`config.mk`:
```
export PLATFORM = asap7
export DESIGN_NAME = sdes_feistel_engine
export DESIGN_NICKNAME = d
export VERILOG_FILES = /design/src/rtl/sdes_pkg.sv /design/src/rtl/sdes_round_f.sv /design/src/rtl/sdes_feistel_engine.sv
export SDC_FILE = /design/constraint.sdc
export NUM_CORES = 1
export LEC_CHECK = 0
export ABC_CLOCK_PERIOD_IN_PS = 700
export BUFFER_PORTS_ARGS = -buffer_cell BUFx2_ASAP7_75t_R
export CAP_MARGIN = 20
export CORE_ASPECT_RATIO = 1.2
export CORE_MARGIN = 2.5
export CORE_UTILIZATION = 49
export CORNER = TC
export DETAILED_ROUTE_END_ITERATION = 6
export GPL_TIMING_DRIVEN = 0
export PLACE_DENSITY = 0.76
export SLEW_MARGIN = 0
export SYNTH_ARGS = -nofsm -noshare
export SYNTH_HDL_FRONTEND = slang
export SYNTH_SLANG_ARGS = --single-unit
```
`constraint.sdc`:
```
# times in ps, capacitances in fF
create_clock -name clk -period 700 [get_ports clk]
set_input_delay 210 -clock clk [delete_from_list [all_inputs] [get_ports clk]]
set_output_delay 210 -clock clk [all_outputs]
set_load 2 [all_outputs]
```
`src/rtl/sdes_pkg.sv`:
```
// Shared S-DES constants, state codes and bit-permutation helpers.
// Bit 0 is the leftmost (MSB) bit of every vector, matching the S-DES literature.
package sdes_pkg;

    localparam int unsigned SUBKEY_W = 8;

    typedef logic [1:0] state_t;
    localparam state_t ST_IDLE = 2'd0;
    localparam state_t ST_RUN  = 2'd1;
    localparam state_t ST_DONE = 2'd2;

    // Indexed by {row, col} = {x[0], x[3], x[1], x[2]}
    localparam logic [1:0] S0 [16] = '{
        2'd1, 2'd0, 2'd3, 2'd2,
        2'd3, 2'd2, 2'd1, 2'd0,
        2'd0, 2'd2, 2'd1, 2'd3,
        2'd3, 2'd1, 2'd3, 2'd2
    };

    localparam logic [1:0] S1 [16] = '{
        2'd0, 2'd1, 2'd2, 2'd3,
        2'd2, 2'd0, 2'd1, 2'd3,
        2'd3, 2'd0, 2'd1, 2'd0,
        2'd2, 2'd1, 2'd0, 2'd3
    };

    function automatic logic [0:7] ep(input logic [0:3] r);
        return {r[3], r[0], r[1], r[2], r[1], r[2], r[3], r[0]};
    endfunction

    function automatic logic [0:3] p4(input logic [0:3] p);
        return {p[1], p[3], p[2], p[0]};
    endfunction

    function automatic logic [0:7] ip(input logic [0:7] x);
        return {x[1], x[5], x[2], x[0], x[3], x[7], x[4], x[6]};
    endfunction

    function automatic logic [0:7] ip_inv(input logic [0:7] x);
        return {x[3], x[0], x[2], x[4], x[6], x[1], x[7], x[5]};
    endfunction

endpackage

```
`src/rtl/sdes_round_f.sv`:
```
// Combinational S-DES round function F(R, K): expand, key-mix, S-boxes, P4.
module sdes_round_f
    import sdes_pkg::*;
(
    input  logic [0:3]          i_r,
    input  logic [0:SUBKEY_W-1] i_k,
    output logic [0:3]          o_f
);

    logic [0:7] w_x;
    logic [0:3] w_p;

    assign w_x = ep(i_r) ^ i_k;
    assign w_p = {S0[{w_x[0], w_x[3], w_x[1], w_x[2]}], S1[{w_x[4], w_x[7], w_x[5], w_x[6]}]};
    assign o_f = p4(w_p);

endmodule

```
`src/rtl/sdes_feistel_engine.sv`:
```
// Iterative S-DES Feistel engine: one round per clock, valid/ready in and out.
module sdes_feistel_engine
    import sdes_pkg::*;
#(
    parameter int unsigned ROUNDS = 2,
    parameter bit          USE_IP = 1'b1
) (
    input  logic                         clk,
    input  logic                         rst,
    input  logic                         in_valid,
    output logic                         in_ready,
    input  logic                         in_decrypt,
    input  logic [0:7]                   in_block,
    input  logic [0:SUBKEY_W*ROUNDS-1]   in_keys,
    output logic                         out_valid,
    input  logic                         out_ready,
    output logic [0:7]                   out_block
);

    localparam int unsigned      CNT_W = (ROUNDS > 1) ? $clog2(ROUNDS) : 1;
    localparam logic [CNT_W-1:0] LAST  = CNT_W'(ROUNDS - 1);

    state_t                      r_state;
    logic [0:3]                  r_l;
    logic [0:3]                  r_r;
    logic [0:SUBKEY_W*ROUNDS-1]  r_keys;
    logic                        r_decrypt;
    logic [CNT_W-1:0]            r_cnt;
    logic                        r_out_valid;
    logic [0:7]                  r_out_block;

    logic [CNT_W-1:0]            w_kidx;
    logic [0:SUBKEY_W-1]         w_key;
    logic [0:7]                  w_x_in;
    logic [0:3]                  w_f;
    logic [0:3]                  w_l_next;
    logic                        w_accept;

    assign in_ready  = (r_state == ST_IDLE) && !rst;
    assign w_accept  = in_valid && in_ready;
    assign out_valid = r_out_valid;
    assign out_block = r_out_block;

    // Decryption walks the latched subkeys in reverse order.
    assign w_kidx   = r_decrypt ? (LAST - r_cnt) : r_cnt;
    assign w_key    = r_keys[SUBKEY_W*w_kidx +: SUBKEY_W];
    assign w_x_in   = USE_IP ? ip(in_block) : in_block;
    assign w_l_next = r_l ^ w_f;

    sdes_round_f u_round_f (
        .i_r (r_r),
        .i_k (w_key),
        .o_f (w_f)
    );

    always_ff @(posedge clk) begin
        if (rst) begin
            r_state     <= ST_IDLE;
            r_l         <= '0;
            r_r         <= '0;
            r_keys      <= '0;
            r_decrypt   <= 1'b0;
            r_cnt       <= '0;
            r_out_valid <= 1'b0;
            r_out_block <= '0;
        end else begin
            case (r_state)
                ST_IDLE: begin
                    if (w_accept) begin
                        r_l       <= w_x_in[0:3];
                        r_r       <= w_x_in[4:7];
                        r_keys    <= in_keys;
                        r_decrypt <= in_decrypt;
                        r_cnt     <= '0;
                        r_state   <= ST_RUN;
                    end
                end
                ST_RUN: begin
                    if (r_cnt == LAST) begin
                        // Final round: no swap, result goes straight to the output register.
                        r_out_block <= USE_IP ? ip_inv({w_l_next, r_r}) : {w_l_next, r_r};
                        r_out_valid <= 1'b1;
                        r_state     <= ST_DONE;
                    end else begin
                        r_l   <= r_r;
                        r_r   <= w_l_next;
                        r_cnt <= r_cnt + 1'b1;
                    end
                end
                ST_DONE: begin
                    if (out_ready) begin
                        r_out_valid <= 1'b0;
                        r_state     <= ST_IDLE;
                    end
                end
                default: r_state <= ST_IDLE;
            endcase
        end
    end

endmodule

```
After elaboration in Yosys (flattened, before gate mapping). Memory sizes are Yosys's and may differ from the RTL's. Index checks and enable logic that the tools add are counted.

Bits of input ports: 29. Output and inout port bits: 10. Word-level logic and storage cells: 59. Register bits after elaboration: 37. Memories kept: 2. Memory bits (read-only): 64.

Add/sub/neg operators: 2. Order comparisons: 2. Equality and inequality tests: 6. Shifts and indexed selects: 1. Reduce and logical (&&, ||, !) cells: 12. Multiplexer cells: 21. Bitwise logic cells: 5.

Memory list: (no name shown) (words 16, bits a word 2, read ports 1, clocked after memory_dff 0, write ports 0, RTL line sdes_round_f.sv:14) `assign w_p = {S0[{w_x[0], w_x[3], w_x[1], w_x[2]}], S1[{w_x[4], w_x[7], w_x[5], w_x[6]}]};`; (no name shown) (words 16, bits a word 2, read ports 1, clocked after memory_dff 0, write ports 0, RTL line sdes_round_f.sv:14).

Operator list (count): $not 4->33 (1); $shiftx 16x33->17 (1); $mux 4 (4); $pmux 4 s2 (2); $mux 2 (7); $ge 5x5->1 const B (2); $not 4->5 (2); $reduce_and 3->1 (3); $ne 2x2->1 const B (4); $xor 8x8->8 (1); $pmux 2 s3 (1); $reduce_and 2->1 (3); $mux 1 (5); $pmux 1 s2 (2); $reduce_bool 2->1 (2); $xor 4x4->4 (1); $eq 2x1->1 const B (1); $eq 2x2->1 const B (1); $logic_and 1x1->1 (2); $logic_not 2->1 (1); $add 1x1->1 const B (1); $logic_not 1->1 (1); $sub 1x1->1 const A (1).

Longest topological paths before layout. Gate-level depths: netlist of the first run.

Depth in word-level cells: 12. Mapped depth: 9. Gate-level depth less buffers: 8.

By module. A second synthesis of the first run with hierarchy kept.

Cell total of the unflattened synthesis: 217. Area, all modules: 29.087 um^2.

By module, submodules not included: sdes_feistel_engine (cells an instance 192, area an instance 25.573 um^2, times used 1, seq. area each 10.789 um^2); sdes_round_f (cells an instance 25, area an instance 3.514 um^2, times used 1, seq. area each 0.000 um^2).

Least setup slack after synthesis of the first run. OpenSTA, ideal clock, no wires.

Kind: input to output. From: in rst. To: out in_ready. Slack: 228.0 ps. Arrival: 262.0 ps. Stages: 2. Path through: INVx1 -> AND3x1.

Cells in the longest elaborated chain, start to end: 2.

Ends and longest elaborated chain: start, declared (RTL line sdes_feistel_engine.sv:9) `input logic rst,`; $logic_not 1->1 (RTL line sdes_feistel_engine.sv:39) `assign in_ready = (r_state == ST_IDLE) && !rst;`; $logic_and 1x1->1 (RTL line sdes_feistel_engine.sv:39); end, declared (RTL line sdes_feistel_engine.sv:11) `output logic in_ready,`.

No other way between the ends.

Worst setup path after layout of the first run. Ends and elaborated chain as after synthesis.

==> results of run 1 <==
==> synthesized netlist by cell type (all sizes together) (3+ instances only) <==
cell,number
AOI21,5
AND2,10
AND4,5
NAND2,8
XNOR2,8
BUF,14
AO221,3
OR2,3
OAI21,6
DFFHQN,37
OR3,34
AO21,26
OA211,11
AOI211,6
NOR2,6
INV,42
AND3,12
OA21,9
==> registers in the layout, indices dropped and copies added, names as in the netlist <==
register and flops:
out_block 8, out_valid 1, r_cnt 1, r_decrypt 1, r_keys 16, r_l 4, r_r 4, r_state 2
==> how the worst max path moves through the flow <==
stage | slack (ps) | from | cells past startpoint | end
6_report | 184 | rst | 4 | in_ready
2_1_floorplan | 228 | rst | 2 | in_ready
5_1_grt | 179 | rst | 4 | in_ready
4_1_cts | 183 | rst | 4 | in_ready
3_3_place_gp | 184 | rst | 4 | in_ready
3_5_place_dp | 183 | rst | 4 | in_ready
==> routing by layer <==
metal	track usage [%]	vias up	wire, um
M1	-	933	-
M2	9.28	1096	241
M3	8.64	75	273
M4	2.21	21	49
M5	1.57	0	31
M6	0	0	0
M7	0	-	0
==> layout make-up <==
type                       instances  share of cell area, %
multi-input combinational        158                   46.3
sequential                        37                   30.6
timing repair buffer              38                   7.85
inverter                          42                   5.20
tap                               62                   5.12
buffer                            14                   3.30
clock buffer                       6                   1.61
==> logic make-up (layout without fill, tap and decap cells) <==
family | after synthesis | after routing | synth area share (%)
DFF | 37 | 37 | 35.8
buffers and inverters | 56 | 100 | 9.96
AOI/OAI and AO/OA | 67 | 67 | 24.5
and+or+nand+nor | 81 | 81 | 24.3
xor gates and xnor gates | 10 | 10 | 5.51
==> power by group <==
part           leakage, nW  switching, W  internal (W)
sequential            8.28    0.00000485     0.0000698
clock                0.648     0.0000192     0.0000133
combinational         21.2     0.0000308     0.0000324
total                 30.2     0.0000549      0.000116
==> per-stage QoR <==
stage	cell area (um2)	total power [W]	worst slack, ps	hold WS [ps]	util [%]
floorplan	30.2	0.000131	228	58.6	-
global placement	34.7	0.000140	184	60.8	58.7
detailed placement	34.7	0.000141	183	60.2	58.7
CTS	35.3	0.000171	183	60.4	59.6
global route	35.3	0.000176	179	61.8	59.6
finish	35.3	0.000170	184	59.8	59.6
==> worst register-to-register path: stages (launching register included) <==
cell and delay (ps):
DFFHQNx1 73, XNOR2x1 37, BUFx6f 27, AND3x1 19, OR4x1 53, OR2x2 33, AO21x1 24, OAI21x1 11
XNOR2x1 26, AO221x2 34
==> impl_results.md, run 1 <==
* Fin. max-slew vios at 0
* Kind of cell adding the most delay to the critical path: buffers and inverters
* Final wirelength at ~600 um
* Core Rows at 31
* CTS sink count at 37
* CP startpoint kind: input pin
* Core area at slightly below 60 um2
* Max incr delay on CP at 32 ps
* Post-synth top area share at between 30% and 40%
* Kind of critical path: in2out
* Global-route wire length before repair at 962 um
* Synth unique cells at 26
* Post-Layout Cell Count at 357
* Reg-to-reg endpoint: r_r[3]
* Leakage at 30.2 nW
* Hold Path Sink: r_l[1]
* Area leader, netlist: DFFHQNx1
* All-Layer GR Usage at 4.45%
* Share of the yosys chip area belonging to registers at 35.8%
* HP Class: reg2reg
* Commonest cells after routing, fill and taps aside: BUFx2 (55), INVx1 (42), DFFHQNx1 (37), OR3x1 (34), AO21x1 (26)
* Via count at 2125
* Asr flop ratio synth at 0%
* FF-to-FF Start: r_cnt
* Routed len/inst at 1.67 um
* Die Width at 12.2 um
* Total grt overflow at 0
* DRT Pass-1 Iters at 3
* CTS H-tree depth at 2
* Gpl congestion at 0.529
* Clock buffer depth at 2
* Final hold vios at 0
* Vias in the first global route at 2022
* CP cell instances: BUFx2, INVx1, AND3x1, BUFx2
* Syn Area/Cell at approximately 0.12 um2
* Post-DP HPWL at 487 um
* Hold buffers post-CTS at 0
* Status: complete, no violations
* Slew margin rel. at 76.8%
* Worst skew pair latency at 52 ps
* Root buffer cell: BUFx2
* R2R setup slack at between 300 and 400 ps
* Initial drt markers at 31
* Fin Setup TNS at 0 ps
* Fillers at 346
* DP Cell Count at between 300 and 400
* Total die area at 165 um2
* Worst path required time at between 400 and 500 ps
* Seq. cell area at 10.8 um2
* PwrDens at about 4800 mW/mm2
* Num CTS Buffers at 5
* Yosys reg bits at 37
* Yosys warnings at 1
* CP most frequent cell: BUFx2
* Worst r2r path cells at 9
* HP Start: r_l[1]
* Nets at 325
* Post-Syn Nets at 280
* Worst-path clk slew at between 30 and 40 ps
* Most common cell after layout, fill and taps aside: BUFx2
* Worst setup EP type: output port
* Postcts setup bufs at 0
* Main flop type after synthesis: DFFHQNx1
* Largest net degree at the start of global routing at 11
* Skew final at approximately 5.7 ps
* Port Buffers at 38
* Routed Antenna Nets at 0
* WP buf/inv at 3
* Post-CTS sizing at 0
* # DRC at 0
* Fin crit period at just over 500 ps
* Synth area leaders: DFFHQNx1 (36%), OR3x1 (9.9%), AO21x1 (7.5%), INVx1 (6.1%), OA211x2 (4.3%)
* Share of cells above drive strength 1 at 33.2%
* N_diodes at 0
* Drt via density at 5.95
* Layout area overhead at 17.1%
* Die Y at roughly 14 um
* Tcrit/Tclk final at 73.7%
* Worst EP arrival at between 300 and 400 ps
* Multi-input gate area at 16.4 um2
* Unrepaired setup endpoints after global routing: false
* Final setup fails at 0
* I/O pin cnt at 39
* Max Fanout on Critical Path at 6
* CTS tree: done
* Hold Crit Depth at 1
* Worst VDD drop at 1.08 mV
* Slew @ Worst Pin at 74.2 ps
* Max Clock Freq at 1.94 GHz
* Slowest-stage cell, CP: AND3x1
* Initial core utilization at 50.9%
* Max_cap viols at 0
* Mapped cell area at 30.2 um2
* Post-Syn Instances at 251
Power figures use the tool's default switching activity.
==> run 2, diff against run 1 <==
--- a/config.mk
+++ b/config.mk
@@ -5,7 +5,7 @@
 export SDC_FILE = /design/constraint.sdc
 export NUM_CORES = 1
 export LEC_CHECK = 0
-export ABC_CLOCK_PERIOD_IN_PS = 700
+export ABC_CLOCK_PERIOD_IN_PS = 432
 export BUFFER_PORTS_ARGS = -buffer_cell BUFx2_ASAP7_75t_R
 export CAP_MARGIN = 20
 export CORE_ASPECT_RATIO = 1.2
@@ -14,7 +14,7 @@
 export CORNER = TC
 export DETAILED_ROUTE_END_ITERATION = 6
 export GPL_TIMING_DRIVEN = 0
-export PLACE_DENSITY = 0.76
+export PLACE_DENSITY = 0.79
 export SLEW_MARGIN = 0
 export SYNTH_ARGS = -nofsm -noshare
 export SYNTH_HDL_FRONTEND = slang
==> constraint.sdc (replaced) <==
# times in ps, capacitances in fF
create_clock -name clk -period 432 [get_ports clk]
set_input_delay 129.6 -clock clk [delete_from_list [all_inputs] [get_ports clk]]
set_output_delay 129.6 -clock clk [all_outputs]
set_load 2 [all_outputs]
==> impl_results.md, run 2 (synthesized netlist as in run 1, its figures left out) <==
* Most common cell after layout, fill and taps aside: BUFx2
* CTS H-tree depth at 2
* Max incr delay on CP at ~32 ps
* Vias in the first global route at 2116
* Pwr Total at 0.000276 W
* Post-DP Area at 34.7 um2
* Initial core utilization at 50.9%
* Fin. max-slew vios at 0
* HP Class: reg2reg
* Initial drt markers at 38
* Fillers at 349
* DRT Pass-1 Iters at 4
* Status: complete, no violations
* CTS tree: done
* Kind of cell adding the most delay to the critical path: buffers and inverters
* Final hold vios at 0
* Fin crit period at 354 ps
* Worst VDD drop at 1.81 mV
* Global-route wire length before repair at about 960 um
* Skew final at 5.36 ps
* Max reg flops at 16
* Postcts setup bufs at 0
* Worst-path clk slew at 34 ps
* Multi-input gate area at 16.4 um2
* WP buf/inv at 3
* Die Width at between 10 and 15 um
* Routed len/inst at 1.64 um
* Worst skew pair latency at between 50 and 60 ps
* Gpl congestion at 0.529
* Slew margin rel. at 77.5%
* Nets at between 300 and 400
* Core area at roughly 59 um2
* M4 wire len at 47 um
* Hold_ws at ~62 ps
* Unrepaired setup endpoints after global routing: false
* Layout area overhead at 17.1%
* CP most frequent cell: BUFx2
* M3 wire length at 277 um
* N_diodes at 0
* Share of cells above drive strength 1 at between 30% and 40%
* Max_cap viols at 0
* Port Buffers at 38
* M2 wire length at roughly 230 um
* Root buffer cell: BUFx2
* PwrDens at slightly below 8000 mW/mm2
* CP startpoint kind: input pin
* Kind of critical path: in2out
* Leakage at 30.2 nW
* Tcrit/Tclk final at approximately 80%
* Max Clock Freq at between 2 and 3 GHz
* Core Rows at 31
* Post-CTS sizing at 0
* Die Y at 13.6 um
* Worst setup EP type: output port
* I/O pin cnt at 39
* Clock buffer depth at 2
* Design Area, Final at 35.3 um2
* Post-layout util at 59.6%
* All-Layer GR Usage at ~4.4%
* Slowest-stage cell, CP: AND3x1
* Fin Setup TNS at 0 ps
* Routed Antenna Nets at 0
* Total die area at roughly 170 um2
* CTS sink count at 37
* Slew @ Worst Pin at 72.0 ps
* Commonest cells after routing, fill and taps aside: BUFx2 (55), INVx1 (42), DFFHQNx1 (37), OR3x1 (34), AO21x1 (26)
* Most flops, register: r_keys
* Worst path required time at 302 ps
* # DRC at 0
* Worst EP arrival at around 220 ps
* Total grt overflow at 0
* Final wirelength at 585 um
* Largest net degree at the start of global routing at 11
* Post-DP HPWL at a little under 500 um
* Final setup fails at 0
* Num CTS Buffers at 5
* Max Fanout on Critical Path at 6
* Hold buffers post-CTS at 0
* Via count at 2141
* Seq. cell area at 10.8 um2
* Drt via density at 6.00
* CP cell instances: BUFx2, INVx1, AND3x1, BUFx2
[run 2: cell counts in the layout (fill, tap and decap cells not counted)]
No cell type changed its count.
[run 2: through the flow]
stage                     std cells  setup WS, ps
after floorplan                 251          84.4
after global placement          351          56.5
after detailed placement        351          55.8
after CTS                       357          77.0
after global routing            357          71.3
final                           357          78.0
[run 2: worst paths after layout]
check / start / end / depth (start not counted) / slack (ps)
max: rst / in_ready / 4 / 78
min: out_block[1] / out_block[1] / 2 / 62
max reg2reg: r_cnt / r_r[3] / 9 / 83
min reg2reg: out_block[1] / out_block[1] / 2 / 62
[run 2: power by group]
part | total, W | internal (W) | switching [W] | leakage [nW]
sequential | 0.000121 | 0.000113 | 0.00000788 | 8.28
combinational | 0.000102 | 0.0000525 | 0.0000499 | 21.2
clock | 0.0000528 | 0.0000215 | 0.0000312 | 0.648
[run 2: layout make-up]
| type | count | share of cell area (%) |
|---|---|---|
| clock buffer | 6 | 1.61 |
| timing repair buffer | 38 | 7.85 |
| multi-input combinational | 158 | 46.3 |
| tap | 62 | 5.12 |
| inverter | 42 | 5.20 |
| sequential | 37 | 30.6 |
| buffer | 14 | 3.30 |
[run 2: tightest hold or removal path, stage by stage, from the launching register on]
cell and delay (ps):
DFFHQNx1 56, OR3x1 17, NAND2x1 7
[run 2: layer usage]
metal	up-vias	global-route usage, %	part of all wire, %
M4	20	2.09	8.0
M6	0	0	0
M1	931	-	-
M3	81	8.99	47
M2	1109	8.86	40
M5	0	1.27	4.6
M7	-	0	0
